**config.mk**
```make
export PLATFORM = asap7
export DESIGN_NAME = id_ex_stage_flat
export DESIGN_NICKNAME = d
export VERILOG_FILES = /design/src/rtl/id_ex_stage_if.sv /design/src/rtl/id_ex_stage.sv /design/src/flat_wrapper.sv
export SDC_FILE = /design/constraint.sdc
export NUM_CORES = 1
export LEC_CHECK = 0
export BUFFER_PORTS_ARGS = -buffer_cell BUFx2_ASAP7_75t_R
export CAP_MARGIN = 0
export CORE_MARGIN = 2.5
export CORE_UTILIZATION = 63
export CORNER = WC
export DETAILED_ROUTE_END_ITERATION = 8
export GPL_ROUTABILITY_DRIVEN = 0
export HOLD_SLACK_MARGIN = 6.0
export PLACE_DENSITY_LB_ADDON = 0.15
export SLEW_MARGIN = 15
export SYNTH_ARGS = -nofsm -noshare
export SYNTH_HDL_FRONTEND = slang
export SYNTH_SLANG_ARGS = --single-unit
export TNS_END_PERCENT = 50
```
**constraint.sdc**
```tcl
# times in ps, capacitances in fF
create_clock -name clk -period 1033 [get_ports clk]
set_clock_uncertainty 20 [all_clocks]
set_input_delay 206.6 -clock clk [delete_from_list [all_inputs] [get_ports clk]]
set_output_delay 206.6 -clock clk [all_outputs]
set_load 1 [all_outputs]
```
**src/rtl/id_ex_stage_if.sv**
```systemverilog
// Decode/execute stage bus: decode side, register-file read data, write-back
// snoop and the execute-side handshake, grouped so the stage takes one port.
interface id_ex_stage_if #(
  parameter int XLEN   = 32,
  parameter int CTRL_W = 16
);
  logic              flush;
  logic              id_valid;
  logic              id_ready;
  logic [4:0]        id_rs1;
  logic [4:0]        id_rs2;
  logic [XLEN-1:0]   rf_rd1;
  logic [XLEN-1:0]   rf_rd2;
  logic [XLEN-1:0]   id_imm;
  logic [4:0]        id_rd;
  logic [CTRL_W-1:0] id_ctrl;
  logic              wb_we;
  logic [4:0]        wb_addr;
  logic [XLEN-1:0]   wb_data;
  logic              ex_valid;
  logic              ex_ready;
  logic [XLEN-1:0]   ex_rs1_val;
  logic [XLEN-1:0]   ex_rs2_val;
  logic [XLEN-1:0]   ex_imm;
  logic [4:0]        ex_rd;
  logic [CTRL_W-1:0] ex_ctrl;

  // stage side
  modport slave (
    input  flush, id_valid, id_rs1, id_rs2, rf_rd1, rf_rd2, id_imm, id_rd, id_ctrl,
    input  wb_we, wb_addr, wb_data, ex_ready,
    output id_ready, ex_valid, ex_rs1_val, ex_rs2_val, ex_imm, ex_rd, ex_ctrl
  );

  // decode / execute / write-back side
  modport master (
    output flush, id_valid, id_rs1, id_rs2, rf_rd1, rf_rd2, id_imm, id_rd, id_ctrl,
    output wb_we, wb_addr, wb_data, ex_ready,
    input  id_ready, ex_valid, ex_rs1_val, ex_rs2_val, ex_imm, ex_rd, ex_ctrl
  );
endinterface

```
**src/rtl/id_ex_stage.sv**
```systemverilog
// ID->EX pipeline stage: captures register operands with write-back bypass and
// hands them to EX through a 2-entry skid buffer (HEAD drives EX, SKID overflow).
// Held operands keep tracking later register-file writes until they are consumed.
module id_ex_stage #(
  parameter int XLEN   = 32,
  parameter int CTRL_W = 16
) (
  input logic         clk,
  input logic         rst,   // active-low, asynchronous
  id_ex_stage_if.slave bus
);

  typedef struct packed {
    logic [4:0]        rs1;
    logic [4:0]        rs2;
    logic [XLEN-1:0]   rs1_val;
    logic [XLEN-1:0]   rs2_val;
    logic [XLEN-1:0]   imm;
    logic [4:0]        rd;
    logic [CTRL_W-1:0] ctrl;
  } ent_t;

  typedef enum logic [1:0] {S_EMPTY, S_ONE, S_FULL} state_t;

  state_t state, state_nx;
  ent_t   head, skid, cap;
  logic   accept, pop;
  logic   ex_valid_c, id_ready_c;
  logic   ld_head_cap, ld_skid_cap, mv_skid;

  // Operand as seen at capture: x0 is hard zero, a same-cycle write wins over RD.
  function automatic logic [XLEN-1:0] byp(input logic [4:0] a, input logic [XLEN-1:0] rf,
                                          input logic we, input logic [4:0] wa,
                                          input logic [XLEN-1:0] wd);
    if (a == 5'd0)            return '0;
    else if (we && wa == a)   return wd;
    else                      return rf;
  endfunction

  // Held entry snooping write-back; writes to x0 never land.
  function automatic ent_t refresh(input ent_t e, input logic we, input logic [4:0] wa,
                                   input logic [XLEN-1:0] wd);
    ent_t r;
    r = e;
    if (we && wa != 5'd0 && wa == e.rs1) r.rs1_val = wd;
    if (we && wa != 5'd0 && wa == e.rs2) r.rs2_val = wd;
    return r;
  endfunction

  // Readiness depends only on the state register, so ex_ready never reaches id_ready.
  assign accept = bus.id_valid && (state != S_FULL) && !bus.flush;
  assign pop    = (state != S_EMPTY) && bus.ex_ready;

  // State register
  always_ff @(posedge clk or negedge rst) begin
    if (!rst) state <= S_EMPTY;
    else      state <= state_nx;
  end

  // Next-state: flush overrides everything, FULL never accepts
  always_comb begin
    state_nx = state;
    if (bus.flush) state_nx = S_EMPTY;
    else begin
      case (state)
        S_EMPTY: if (accept) state_nx = S_ONE;
        S_ONE: begin
          if (accept && !pop)      state_nx = S_FULL;
          else if (pop && !accept) state_nx = S_EMPTY;
        end
        S_FULL:  if (pop) state_nx = S_ONE;
        default: state_nx = S_EMPTY;
      endcase
    end
  end

  // Outputs and datapath steering decoded from state
  always_comb begin
    ex_valid_c  = (state != S_EMPTY);
    id_ready_c  = (state != S_FULL);
    ld_head_cap = accept && ((state == S_EMPTY) || (state == S_ONE && pop));
    ld_skid_cap = accept && (state == S_ONE) && !pop;
    mv_skid     = pop && (state == S_FULL);
  end

  // Capture image of the incoming instruction
  always_comb begin
    cap         = '0;
    cap.rs1     = bus.id_rs1;
    cap.rs2     = bus.id_rs2;
    cap.rs1_val = byp(bus.id_rs1, bus.rf_rd1, bus.wb_we, bus.wb_addr, bus.wb_data);
    cap.rs2_val = byp(bus.id_rs2, bus.rf_rd2, bus.wb_we, bus.wb_addr, bus.wb_data);
    cap.imm     = bus.id_imm;
    cap.rd      = bus.id_rd;
    cap.ctrl    = bus.id_ctrl;
  end

  // Entry storage; refreshing an entry that is invalid or being popped is harmless
  always_ff @(posedge clk or negedge rst) begin
    if (!rst) begin
      head <= '0;
      skid <= '0;
    end else begin
      if (ld_head_cap)  head <= cap;
      else if (mv_skid) head <= refresh(skid, bus.wb_we, bus.wb_addr, bus.wb_data);
      else              head <= refresh(head, bus.wb_we, bus.wb_addr, bus.wb_data);
      if (ld_skid_cap)  skid <= cap;
      else              skid <= refresh(skid, bus.wb_we, bus.wb_addr, bus.wb_data);
    end
  end

  assign bus.id_ready   = id_ready_c;
  assign bus.ex_valid   = ex_valid_c;
  assign bus.ex_rs1_val = head.rs1_val;
  assign bus.ex_rs2_val = head.rs2_val;
  assign bus.ex_imm     = head.imm;
  assign bus.ex_rd      = head.rd;
  assign bus.ex_ctrl    = head.ctrl;

endmodule
```
**src/flat_wrapper.sv**
```systemverilog
// flat-port wrapper written by rule: the top's interface ports become plain ports
module id_ex_stage_flat 
#(
  parameter int XLEN   = 32,
  parameter int CTRL_W = 16
)
  (clk, rst, bus_flush, bus_id_valid, bus_id_rs1, bus_id_rs2, bus_rf_rd1, bus_rf_rd2, bus_id_imm, bus_id_rd, bus_id_ctrl, bus_wb_we, bus_wb_addr, bus_wb_data, bus_ex_ready, bus_id_ready, bus_ex_valid, bus_ex_rs1_val, bus_ex_rs2_val, bus_ex_imm, bus_ex_rd, bus_ex_ctrl);
  id_ex_stage_if #(.XLEN(XLEN), .CTRL_W(CTRL_W)) bus_i ();
  input logic clk;
  input logic rst;
  input wire logic [$bits(bus_i.flush)-1:0] bus_flush;
  input wire logic [$bits(bus_i.id_valid)-1:0] bus_id_valid;
  input wire logic [$bits(bus_i.id_rs1)-1:0] bus_id_rs1;
  input wire logic [$bits(bus_i.id_rs2)-1:0] bus_id_rs2;
  input wire logic [$bits(bus_i.rf_rd1)-1:0] bus_rf_rd1;
  input wire logic [$bits(bus_i.rf_rd2)-1:0] bus_rf_rd2;
  input wire logic [$bits(bus_i.id_imm)-1:0] bus_id_imm;
  input wire logic [$bits(bus_i.id_rd)-1:0] bus_id_rd;
  input wire logic [$bits(bus_i.id_ctrl)-1:0] bus_id_ctrl;
  input wire logic [$bits(bus_i.wb_we)-1:0] bus_wb_we;
  input wire logic [$bits(bus_i.wb_addr)-1:0] bus_wb_addr;
  input wire logic [$bits(bus_i.wb_data)-1:0] bus_wb_data;
  input wire logic [$bits(bus_i.ex_ready)-1:0] bus_ex_ready;
  output wire logic [$bits(bus_i.id_ready)-1:0] bus_id_ready;
  output wire logic [$bits(bus_i.ex_valid)-1:0] bus_ex_valid;
  output wire logic [$bits(bus_i.ex_rs1_val)-1:0] bus_ex_rs1_val;
  output wire logic [$bits(bus_i.ex_rs2_val)-1:0] bus_ex_rs2_val;
  output wire logic [$bits(bus_i.ex_imm)-1:0] bus_ex_imm;
  output wire logic [$bits(bus_i.ex_rd)-1:0] bus_ex_rd;
  output wire logic [$bits(bus_i.ex_ctrl)-1:0] bus_ex_ctrl;
  assign bus_i.flush = bus_flush;
  assign bus_i.id_valid = bus_id_valid;
  assign bus_i.id_rs1 = bus_id_rs1;
  assign bus_i.id_rs2 = bus_id_rs2;
  assign bus_i.rf_rd1 = bus_rf_rd1;
  assign bus_i.rf_rd2 = bus_rf_rd2;
  assign bus_i.id_imm = bus_id_imm;
  assign bus_i.id_rd = bus_id_rd;
  assign bus_i.id_ctrl = bus_id_ctrl;
  assign bus_i.wb_we = bus_wb_we;
  assign bus_i.wb_addr = bus_wb_addr;
  assign bus_i.wb_data = bus_wb_data;
  assign bus_i.ex_ready = bus_ex_ready;
  assign bus_id_ready = bus_i.id_ready;
  assign bus_ex_valid = bus_i.ex_valid;
  assign bus_ex_rs1_val = bus_i.ex_rs1_val;
  assign bus_ex_rs2_val = bus_i.ex_rs2_val;
  assign bus_ex_imm = bus_i.ex_imm;
  assign bus_ex_rd = bus_i.ex_rd;
  assign bus_ex_ctrl = bus_i.ex_ctrl;
  id_ex_stage #(.XLEN(XLEN), .CTRL_W(CTRL_W)) u_core (.clk(clk), .rst(rst), .bus(bus_i));
endmodule
```
## Word level (Yosys, flattened, before mapping)

Index checks and enable logic that the tools add are counted.

- Flip-flop bits (word level): 256
- Word-level logic and storage cells: 74

- Multiplexer cells: 17
- Reductions and logical operators: 30
- Equal/unequal tests: 12

Operators by type and width:

| cell | number |
|---|---|
| $mux W32 | 8 |
| $mux W127 | 2 |
| $mux W117 | 1 |
| $eq A5 B5 Y1 | 6 |
| $logic_and A1 B1 Y1 | 17 |
| $logic_not A5 Y1 | 2 |
| $mux W2 | 5 |
| $ne A3 B2 Y1 const B | 2 |
| $pmux W2 S3 | 1 |
| $reduce_bool A3 Y1 | 2 |
| $reduce_bool A5 Y1 | 1 |
| $ne A4 B2 Y1 const B | 1 |
| $reduce_bool A2 Y1 | 2 |
| $logic_not A1 Y1 | 3 |
| $reduce_and A3 Y1 | 1 |
| $eq A2 B1 Y1 const B | 1 |
| $eq A2 B2 Y1 const B | 1 |
| $logic_not A2 Y1 | 1 |
| $ne A2 B2 Y1 const B | 1 |
| $logic_or A1 B1 Y1 | 1 |

## Depth between registers and ports, before layout

Gate-level depths: netlist of run 1.

- Word-level depth: 9
- Gate-level depth with buffers: 8

## Least setup slack after synthesis of run 1

OpenSTA, ideal clock, no wires.

- Path kind: input to register
- From: in bus_wb_addr[1]
- To: reg u_core.head (netlist bit u_core.bus.ex_rs1_val[10])
- Stages on the path: 8
- Setup time: 35.8 ps
- Setup slack: 433.0 ps
- Arrival time: 544.2 ps
- Data required time: 977.2 ps
- Cell sequence: BUFx4f > XNOR2x2 > OA211x2 > BUFx2 > NAND3x1 > BUFx3 > AO21x1 > AO221x1

- Cells in the longest elaborated chain, start to end: 6
- Elaborated cells on any way between the ends: 14
- Classes of those cells: eq/ne: 3; mux: 5; reduce/logical: 6

RTL lines:

| item | RTL line | text |
|---|---|---|
| from (decl) | flat_wrapper.sv:21 | `input wire logic [$bits(bus_i.wb_addr)-1:0] bus_wb_addr;` |
| $reduce_bool A5 Y1 | id_ex_stage.sv:45 | `if (we && wa != 5'd0 && wa == e.rs1) r.rs1_val = wd;` |
| $logic_and A1 B1 Y1 (2 in a row) | id_ex_stage.sv:45 |  |
| $mux W32 | n/a |  |
| $mux W127 | id_ex_stage.sv:105 | `else if (mv_skid) head <= refresh(skid, bus.wb_we, bus.wb_addr, bus.wb_data);` |
| $mux W127 | id_ex_stage.sv:104 | `if (ld_head_cap) head <= cap;` |
| to (signal assigned) | id_ex_stage.sv:104 |  |
| to (signal assigned) | id_ex_stage.sv:105 |  |
| to (signal assigned) | id_ex_stage.sv:106 | `else head <= refresh(head, bus.wb_we, bus.wb_addr, bus.wb_data);` |
| to (decl) | id_ex_stage.sv:26 | `ent_t head, skid, cap;` |

Several ways; a longest one is shown, not always the timed one. The select of a mux whose other input is x is not followed.
A chain may end at the register's enable or synchronous reset.

## Worst setup path after layout of run 1

- From: reg u_core.state[0]
- To: reg u_core.head (netlist bit u_core.bus.ex_rs1_val[14])

- Cells in the longest elaborated chain, start to end: 6
- Elaborated cells on any way between the ends: 15
- Classes of those cells: eq/ne: 3; mux: 2; reduce/logical: 10

RTL lines:

| item | RTL line | text |
|---|---|---|
| from (decl) | id_ex_stage.sv:25 | `state_t state, state_nx;` |
| from (signal assigned) | id_ex_stage.sv:57 | `else state <= state_nx;` |
| $reduce_bool A2 Y1 | id_ex_stage.sv:52 | `assign pop = (state != S_EMPTY) && bus.ex_ready;` |
| $logic_and A1 B1 Y1 | id_ex_stage.sv:52 |  |
| $logic_and A1 B1 Y1 | id_ex_stage.sv:81 | `ld_head_cap = accept && ((state == S_EMPTY) \|\| (state == S_ONE && pop));` |
| $logic_or A1 B1 Y1 | id_ex_stage.sv:81 |  |
| $logic_and A1 B1 Y1 | id_ex_stage.sv:81 |  |
| $reduce_bool A3 Y1 (no line) / $mux W127 (equally long branches) | n/a |  |

Several ways; a longest one is shown, not always the timed one. The select of a mux whose other input is x is not followed.

==> results.tsv, run 1 <==
metric	value	unit
Setup WS post-layout	333.8	ps
mapped cell area	232.1	um2
clock tree buffer depth	3	
worst-margin pin slew	294.7	ps
critical path type	reg -> reg	
post-detail-place hpwl	4234	um
share of cells above drive strength 1	34.24	%
Fill cells	1979	
crit-path max cell delay	139	ps
Clock H-tree levels	2	
period utilization	67.69	%
clock insertion delay at the later pin of the skew report	138	ps
busiest grt layer	M2	
CP Data Required Time	1112	ps
Final Hold Viols	0	
RSZ-0062 raised after global routing	no	
maximum vdd drop	0.9232	mV
main flop type after synthesis	DFFASRHQNx1	
status	completed	
Post-Syn Area per Cell	0.1306	um2
Synth cell types	29	
Detailed Route Iter0 Violations	649	
ANT cells	0	
die area	585.3	um2
CP arrival	778	ps
critical path launch point type	flop	
# DRC	0	
setup bufs post-CTS	0	
first-pass GRT wire length	9294	um
GR Util M2	26.65	%
top-area cell type share of the netlist area	41.82	%
setup TNS	0	ps
vias in the first global route	16370	
area leader, netlist	DFFASRHQNx1	
CP max FO	32	
max-slew violations	0	
gr usage total	12.31	%
Post-Route WL	6253	um
yosys warns	1	
die span in y	24.19	um
hold crit path type	in -> async	
CTS Root Cell	BUFx4	
Area Overhead vs Synth	11.70	%
total clock buffers created by CTS	34	
vias per std cell	8.049	
Clock transition at path regs	23	ps
post-layout instance area	259.2	um2
synthesized netlist cell count	1777	
DP Worst Slack	217.2	ps
DRT antenna net count	0	
Slew HR	7.907	%
Resized Gates After CTS	0	
critical path's slowest cell	AND2x2	
min Tclk post-route	699.2	ps
M3 Usage GRT	23.78	%
Setup crit end kind	flop	
Sinks on Clock Net	256	
largest net degree at the start of global routing	92	
core area	361.3	um2
highest clock rate	1.430	GHz
drt first pass iters	5	
register bit total from synthesis	256	
total grt overflow	0	
CTS tree	done	
most common cell after layout, fill and taps aside	BUFx2	
I/O pin count	289	
Leakage	2420	nW
commonest cells after routing, fill and taps aside	BUFx2 (315), DFFASRHQNx1 (256), TIEHIx1 (256), INVx1 (247), AND2x2 (227)	
FP Rows	70	
Seq/Total Area, Yosys	41.82	%
Initial Util	64.23	%
WL per Instance	2.749	um
hold_buf cts	0	
Area contributors post-synth	DFFASRHQNx1 (42%), AND2x2 (8.6%), AO21x1 (8.3%)	
M4 Use GR	5.626	%
vias	18310	
MaxCap Viol Count	0	
PortBufs	288	
DP Area	250.6	um2
P per Cell Area	3083	mW/mm2
FFs w/ async S/R, synth	100.0	%
Die Width	24.19	um
final setup violation count	0	
CP Cell Sequence	OA211x2 -> AO32x2 -> AO21x2 -> AND2x2 -> AO221x1	
nets	2290	
[power by group]
part	switching [W]	total (W)	internal [W]	leakage (nW)
Sequential	0.0000311	0.000335	0.000304	604
Clock	0.0000808	0.000193	0.000112	147
Combinational	0.000124	0.000270	0.000145	1670
Total	0.000236	0.000799	0.000561	2420
[worst paths after layout]
path,slack [ps],cells after the start,endpoint,from
max,334,5,u_core.bus.ex_rs1_val[14],u_core.state[0]
min,63,1,u_core.skid[17],rst
max reg2reg,334,5,u_core.bus.ex_rs1_val[14],u_core.state[0]
min reg2reg,79,2,u_core.bus.ex_imm[23],u_core.skid[44]
max in group asynchronous,690,2,u_core.bus.ex_rs2_val[3],rst
min in group clk,79,2,u_core.bus.ex_imm[23],u_core.skid[44]
[synth_stat cells (6+ instances only)]
cell type      n
OR3x1         62
INVx1        247
NAND2x1        6
AND4x1        66
AOI21x1       12
AO221x1      122
XNOR2x2       10
XOR2x2        11
AO21x1       219
BUFx3         16
DFFASRHQNx1  256
BUFx6f         8
NOR2x1        98
AND2x2       227
XNOR2x1        9
OA21x2         7
OA211x2       93
AO32x1        33
BUFx2        247
[logic make-up after synthesis]
| kind of cell | count (synthesis) | share of synthesized area (%) |
|---|---|---|
| simple gates | 472 | 18.33 |
| xor+xnor | 30 | 2.130 |
| other cells | 1 | 0.01885 |
| compound gates | 498 | 24.08 |
| buf+inv | 520 | 13.62 |
| flops | 256 | 41.82 |
[final cells by class]
class	instances	area, um2	share of cell area [%]
inverters	247	10.80	4.168
repair buffers	325	24.74	9.546
well taps	140	4.082	1.575
clock inverters	1	0.07290	0.02812
multi-input cells	1000	103.4	39.89
tie cells	256	11.20	4.320
flip-flops and latches	256	97.04	37.44
clock buffers	50	7.859	3.032
[flip-flops by register name, summed over array words and instances (netlist names)]
signal	count
u_core.skid	127
u_core.bus.ex_rs2_val	32
u_core.head	10
u_core.bus.ex_rd	5
u_core.state	2
u_core.bus.ex_ctrl	16
u_core.bus.ex_imm	32
u_core.bus.ex_rs1_val	32
[layer usage]
metal	up-vias	routed length [um]
M1	6374	-
M2	9606	1791
M3	2010	2860
M4	318	1200
M5	4	397
M6	0	4
M7	-	0
[critical path: cells and delay by family (launching register included)]
| family | cells | cell delay (ps) |
|---|---|---|
| and+or+nand+nor | 1 | 139 |
| AOI/OAI and AO/OA | 4 | 355 |
| DFF | 1 | 126 |
[through the flow]
step                hold slack, ps  utilization (%)  total power, W  instances
floorplan                    78.93                -       0.0005631       2032
global route                 65.43            71.74       0.0008248       2275
CTS                          78.29            71.57       0.0007974       2271
finish                       62.98            71.74       0.0007991       2275
detailed placement           81.55            69.37       0.0006063       2220
global placement             81.29            69.37       0.0006020       2220
No activity file was read; power rests on OpenSTA's default activity.
==> run 2, diff against run 1 <==
--- a/config.mk
+++ b/config.mk
@@ -8,7 +8,7 @@
 export BUFFER_PORTS_ARGS = -buffer_cell BUFx2_ASAP7_75t_R
 export CAP_MARGIN = 0
 export CORE_MARGIN = 2.5
-export CORE_UTILIZATION = 63
+export CORE_UTILIZATION = 58
 export CORNER = WC
 export DETAILED_ROUTE_END_ITERATION = 8
 export GPL_ROUTABILITY_DRIVEN = 0
==> constraint.sdc (replaced) <==
# times in ps, capacitances in fF
create_clock -name clk -period 650 [get_ports clk]
set_clock_uncertainty 20 [all_clocks]
set_input_delay 130 -clock clk [delete_from_list [all_inputs] [get_ports clk]]
set_output_delay 130 -clock clk [all_outputs]
set_load 1 [all_outputs]
==> results.tsv, run 2 (same netlist as run 1, synthesis figures left out) <==
metric	value	unit	change
status	completed		
Leakage	2530	nW	+4.6%
DP Area	253.2	um2	+1.0%
DP Worst Slack	43.62	ps	-173.6 ps
setup bufs post-CTS	0		unchanged
total clock buffers created by CTS	34		unchanged
Clock H-tree levels	2		unchanged
most common cell after layout, fill and taps aside	BUFx2		
commonest cells after routing, fill and taps aside	BUFx2 (380), DFFASRHQNx1 (256), TIEHIx1 (256), INVx1 (247), AND2x2 (227)		
Die Width	25.00	um	+3.3%
DRT antenna net count	0		unchanged
vias per std cell	7.928		-1.5%
area of the multi-input gates	103.4	um2	unchanged
FP Rows	73		+4.3%
RSZ-0062 raised after global routing	no		
maximum vdd drop	1.693	mV	+83%
first-pass GRT wire length	9330	um	+0.39%
CP Cell Sequence	XNOR2x1 -> OR5x1 -> BUFx3 -> OA211x2 -> AO21x1 -> AO221x1		
CP max FO	40		+25%
clock tree buffer depth	3		unchanged
CTS tree	done		
CTS Root Cell	BUFx4		
CP arrival	653	ps	-125 ps
die span in y	25.00	um	+3.3%
P per Cell Area	4771	mW/mm2	+55%
core area	392.7	um2	+8.7%
final setup violation count	0		unchanged
critical path's slowest cell	OR5x1		
PortBufs	288		unchanged
WL per Instance	2.684	um	-2.4%
nets	2369		+3.4%
period utilization	84.33	%	+17 points
Clock transition at path regs	22	ps	about the same
highest clock rate	1.824	GHz	+28%
critical path type	reg -> reg		
Slew HR	26.48	%	+19 points
Setup WS post-layout	101.9	ps	-231.9 ps
drt first pass iters	6		+1
Post-Route WL	6334	um	+1.3%
crit-path max cell delay	112	ps	-27 ps
vias	18710		+2.2%
ANT cells	0		unchanged
Sinks on Clock Net	256		unchanged
min Tclk post-route	548.1	ps	-151.1 ps
I/O pin count	289		unchanged
Final Hold Viols	0		unchanged
share of cells above drive strength 1	36.59	%	+2.3 points
# DRC	0		unchanged
worst-margin pin slew	235.3	ps	-59.43 ps
hold crit path type	in -> reg		
clock insertion delay at the later pin of the skew report	141	ps	+3 ps
hold_buf cts	26		+26
CP Data Required Time	755	ps	-357 ps
Detailed Route Iter0 Violations	612		-5.7%
critical path launch point type	flop		
total grt overflow	0		unchanged
post-layout instance area	265.5	um2	+2.4%
gr usage total	11.65	%	-0.67 points
Power Total	0.001267	W	+59%
max-slew violations	0		unchanged
Area Overhead vs Synth	14.40	%	
setup TNS	0	ps	unchanged
Resized Gates After CTS	0		unchanged
Largest register FFs	127		unchanged
register area	97.04	um2	unchanged
Setup crit end kind	flop		
vias in the first global route	16350		-0.15%
post-detail-place hpwl	4326	um	+2.2%
MaxCap Viol Count	0		unchanged
largest net degree at the start of global routing	81		-12%
die area	625.1	um2	+6.8%
Fill cells	2158		+9.0%
Initial Util	59.09	%	-5.1 points
Top reg by flops	u_core.skid		
[run 2: final cells by class]
cell class / instances / share of cell area [%]
Tie cell: 256 / 4.218
Clock buffer: 49 / 2.779
Clock inverter: 2 / 0.05492
Tap cell: 146 / 1.604
Timing Repair Buffer: 404 / 11.77
Multi-Input combinational cell: 1000 / 38.95
Sequential cell: 256 / 36.56
Inverter: 247 / 4.070
[run 2: report_power, final]
group	switching (W)	internal, W
clock	0.000131	0.000167
combinational	0.000199	0.000236
sequential	0.0000492	0.000482
total	0.000379	0.000885
[run 2: per-layer routing]
layer  share of wire (%)  wire, um  track usage [%]
M2                    31      1964            26.03
M3                    46      2887            22.01
M4                    17      1080            5.053
M5                   6.3       402            4.359
M6                     0         0                0
M7                     0         0                0
[run 2: worst max-delay path, delay by kind of cell (launching register included)]
| kind | cells | cell delay, ps |
|---|---|---|
| AO/OA/AOI/OAI | 3 | 154 |
| XOR/XNOR | 1 | 40 |
| buffers and inverters | 1 | 91 |
| flip-flops | 1 | 106 |
| AND/OR/NAND/NOR | 1 | 112 |
[run 2: path summary, 6_finish.rpt]
kind | startpoint | to | slack (ps) | cells past startpoint
max | u_core.skid[122] | u_core.bus.ex_rs1_val[18] | 102 | 6
min | bus_id_imm[11] | u_core.bus.ex_imm[11] | 18 | 2
max reg2reg | u_core.skid[122] | u_core.bus.ex_rs1_val[18] | 102 | 6
min reg2reg | u_core.skid[11] | u_core.bus.ex_ctrl[11] | 78 | 2
max in group asynchronous | rst | u_core.head[119] | 405 | 3
min in group asynchronous | rst | u_core.bus.ex_rd[3] | 18 | 2
[run 2: per-stage QoR]
step                utilization [%]  cells  hold slack, ps
CTS                           66.87   2326           6.026
detailed placement            64.47   2249           81.24
finish                        67.59   2360           17.65
global route                  67.59   2360           6.288
floorplan                         -   2032           78.93
global placement              64.47   2249           81.25
==> run 3, diff against run 2 <==
--- a/config.mk
+++ b/config.mk
@@ -5,10 +5,11 @@
 export SDC_FILE = /design/constraint.sdc
 export NUM_CORES = 1
 export LEC_CHECK = 0
+export ABC_AREA = 1
 export BUFFER_PORTS_ARGS = -buffer_cell BUFx2_ASAP7_75t_R
 export CAP_MARGIN = 0
 export CORE_MARGIN = 2.5
-export CORE_UTILIZATION = 58
+export CORE_UTILIZATION = 59
 export CORNER = WC
 export DETAILED_ROUTE_END_ITERATION = 8
 export GPL_ROUTABILITY_DRIVEN = 0
==> constraint.sdc (replaced) <==
# times in ps, capacitances in fF
create_clock -name clk -period 520 [get_ports clk]
set_clock_uncertainty 20 [all_clocks]
set_input_delay 104 -clock clk [delete_from_list [all_inputs] [get_ports clk]]
set_output_delay 104 -clock clk [all_outputs]
set_load 1 [all_outputs]
==> results.tsv, run 3 <==
metric	value	unit	change
highest clock rate	1.971	GHz	+8.0%
yosys warns	1		unchanged
Detailed Route Iter0 Violations	558		-8.8%
Util after Layout	71.15	%	+3.6 points
Area contributors post-synth	DFFASRHQNx1 (37%), OAI21x1 (11%), NAND2x1 (11%)		
critical path type	reg -> reg		
Sinks on Clock Net	256		unchanged
register bit total from synthesis	256		unchanged
Placed Instances	2458		+9.3%
CP most frequent cell	NOR2x1		
Initial Util	60.22	%	+1.1 points
Post-Syn Area per Cell	0.1348	um2	+3.2%
Leakage	2741	nW	+8.4%
min Tclk post-route	507.3	ps	-40.81 ps
Seq/Total Area, Yosys	36.81	%	-5.0 points
worst r2r path cells	10		+4
most frequent cell after synthesis	NAND2x1		
CP Cell Sequence	BUFx3 -> NOR2x1 -> NOR2x2 -> NOR2x1 -> INVx1 -> AO21x2 -> INVx3 -> BUFx5 -> NAND2x1 -> OAI21x1		
final cell count without fillers	2720		+15%
R2R Setup Slk	13	ps	-89 ps
Slew HR	30.09	%	+3.6 points
nets	2715		+15%
Die Width	26.14	um	+4.5%
period utilization	97.56	%	+13 points
CP delay by family, top	buffers and inverters		
CP Launch Point	u_core.state[0]		
worst r2r dst	u_core.bus.ex_rs1_val[13]		
total clock buffers created by CTS	34		unchanged
mapped cell area	263.7	um2	+14%
FFs w/ async S/R, synth	100.0	%	unchanged
Setup crit end kind	flop		
Clock H-tree levels	2		unchanged
drt first pass iters	6		unchanged
P per Cell Area	7094	mW/mm2	+49%
post-detail-place hpwl	4956	um	+15%
core area	437.8	um2	+11%
final setup violation count	0		unchanged
top-area cell type share of the netlist area	36.81	%	-5.0 points
crit-path max cell delay	113	ps	about the same
commonest cells after routing, fill and taps aside	BUFx2 (519), NAND2x1 (318), OAI21x1 (259), DFFASRHQNx1 (256), TIEHIx1 (256)		
most common cell after layout, fill and taps aside	BUFx2		
Area Overhead vs Synth	18.15	%	
crit path to	u_core.bus.ex_rs1_val[13]		
clock tree buffer depth	3		unchanged
CP arrival	591	ps	-62 ps
Final Hold Viols	0		unchanged
Fill cells	2236		+3.6%
PortBufs	288		unchanged
die area	683.2	um2	+9.3%
setup TNS	0	ps	unchanged
FP Rows	77		+5.5%
synth cell count leaders	NAND2x1 (318), OAI21x1 (259), DFFASRHQNx1 (256)		
# DRC	0		unchanged
max-slew violations	0		unchanged
MaxCap Viol Count	0		unchanged
CP max FO	12		-70%
WL per Instance	2.587	um	-3.6%
Synth cell types	28		-3.4%
Top reg by flops	u_core.skid		
die span in y	26.14	um	+4.5%
status	completed		
hold crit path type	in -> async		
Crit. path cell count	10		+4
synthesized netlist cell count	1956		+10%
critical path launch point type	flop		
first-pass GRT wire length	10530	um	+13%
vias per std cell	7.350		-7.3%
Post-Route WL	7036	um	+11%
Clock transition at path regs	23	ps	about the same
ANT cells	0		unchanged
critical path's slowest cell	DFFASRHQNx1		
main flop type after synthesis	DFFASRHQNx1		
Buffers & Inverters on Critical Path	4		+3
FF-to-FF Start	u_core.state[0]		
clock insertion delay at the later pin of the skew report	146	ps	+5 ps
register area	97.04	um2	unchanged
share of cells above drive strength 1	27.71	%	-8.9 points
gr usage total	12.11	%	+0.46 points
vias	19990		+6.9%
CP Data Required Time	604	ps	-151 ps
vias in the first global route	18250		+12%
total grt overflow	0		unchanged
largest net degree at the start of global routing	61		-25%
maximum vdd drop	2.851	mV	+68%
CTS tree	done		
CTS Root Cell	BUFx4		
area leader, netlist	DFFASRHQNx1		
DRT antenna net count	0		unchanged
worst-margin pin slew	223.7	ps	-11.55 ps
area of the multi-input gates	133.6	um2	+29%
I/O pin count	289		unchanged
Largest register FFs	127		unchanged
run 3: worst register-to-register path: stages, from the launching register on:
cell	delay, ps
DFFASRHQNx1	113
BUFx3	43
NOR2x1	28
NOR2x2	29
NOR2x1	40
INVx1	21
AO21x2	54
INVx3	22
BUFx5	53
NAND2x1	30
OAI21x1	16
run 3: per-stage QoR:
stage | total power, W | setup WS [ps] | hold WS (ps) | cell area (um2)
2_1_floorplan | 0.001647 | 44.85 | 55.75 | 274.8
3_3_place_gp | 0.001779 | 5.307 | 84.49 | 288.1
3_5_place_dp | 0.001794 | 1.177 | 84.43 | 288.1
4_1_cts | 0.002211 | 0.5323 | 7.856 | 310.6
5_1_grt | 0.002293 | -0.001610 | 6.554 | 311.5
6_report | 0.002210 | 12.69 | 16.98 | 311.5
run 3: final cells by class:
class                      count  area share (%)
tie                          256           3.595
clock inverter                 2         0.04681
multi-input combinational   1198           42.88
tap                          154           1.442
clock buffer                  55           2.616
sequential                   256           31.15
inverter                     209           3.047
timing repair buffer         590           15.22
run 3: power breakdown:
group / total, W / internal, W / switching [W]
Clock: 0.000399 / 0.000229 / 0.000170
Sequential: 0.000821 / 0.000720 / 0.000100
Combinational: 0.000989 / 0.000413 / 0.000575
Total: 0.00221 / 0.00136 / 0.000845
run 3: cell families (layout without fill, tap and decap cells):
group	count (synthesis)	count (layout)	share of synthesized area, %
AND/OR/NAND/NOR	615	615	24.65
AO/OA/AOI/OAI	548	548	23.88
buffers and inverters	501	856	12.51
flip-flops	256	256	36.81
XOR/XNOR	35	35	2.129
other	1	256	0.01659
run 3: repair_timing:
action / in CTS / in global routing
setup endpoints to repair: 0 / 51
hold buffers: 194 / 6
setup buffers: 0 / 5
hold endpoints to repair: 305 / 6
run 3: worst min-delay path by stage:
stage | start | to | slack [ps]
global placement | u_core.bus.ex_rs1_val[3] | u_core.bus.ex_rs1_val[3] | 84
CTS | bus_id_rs1[3] | u_core.head[125] | 8
detailed placement | u_core.bus.ex_rs2_val[18] | u_core.bus.ex_rs2_val[18] | 84
finish | rst | u_core.skid[3] | 17
floorplan | rst | u_core.bus.ex_ctrl[0] | 56
global route | bus_id_rs2[4] | u_core.head[121] | 7
run 3: layer usage:
layer,up-vias,wire [um],global-route usage (%)
M2,10990,2173,26.07
M4,237,1143,5.354
M7,-,0,0
M6,0,1,0
M1,7123,-,-
M5,2,345,3.599
M3,1642,3373,24.28
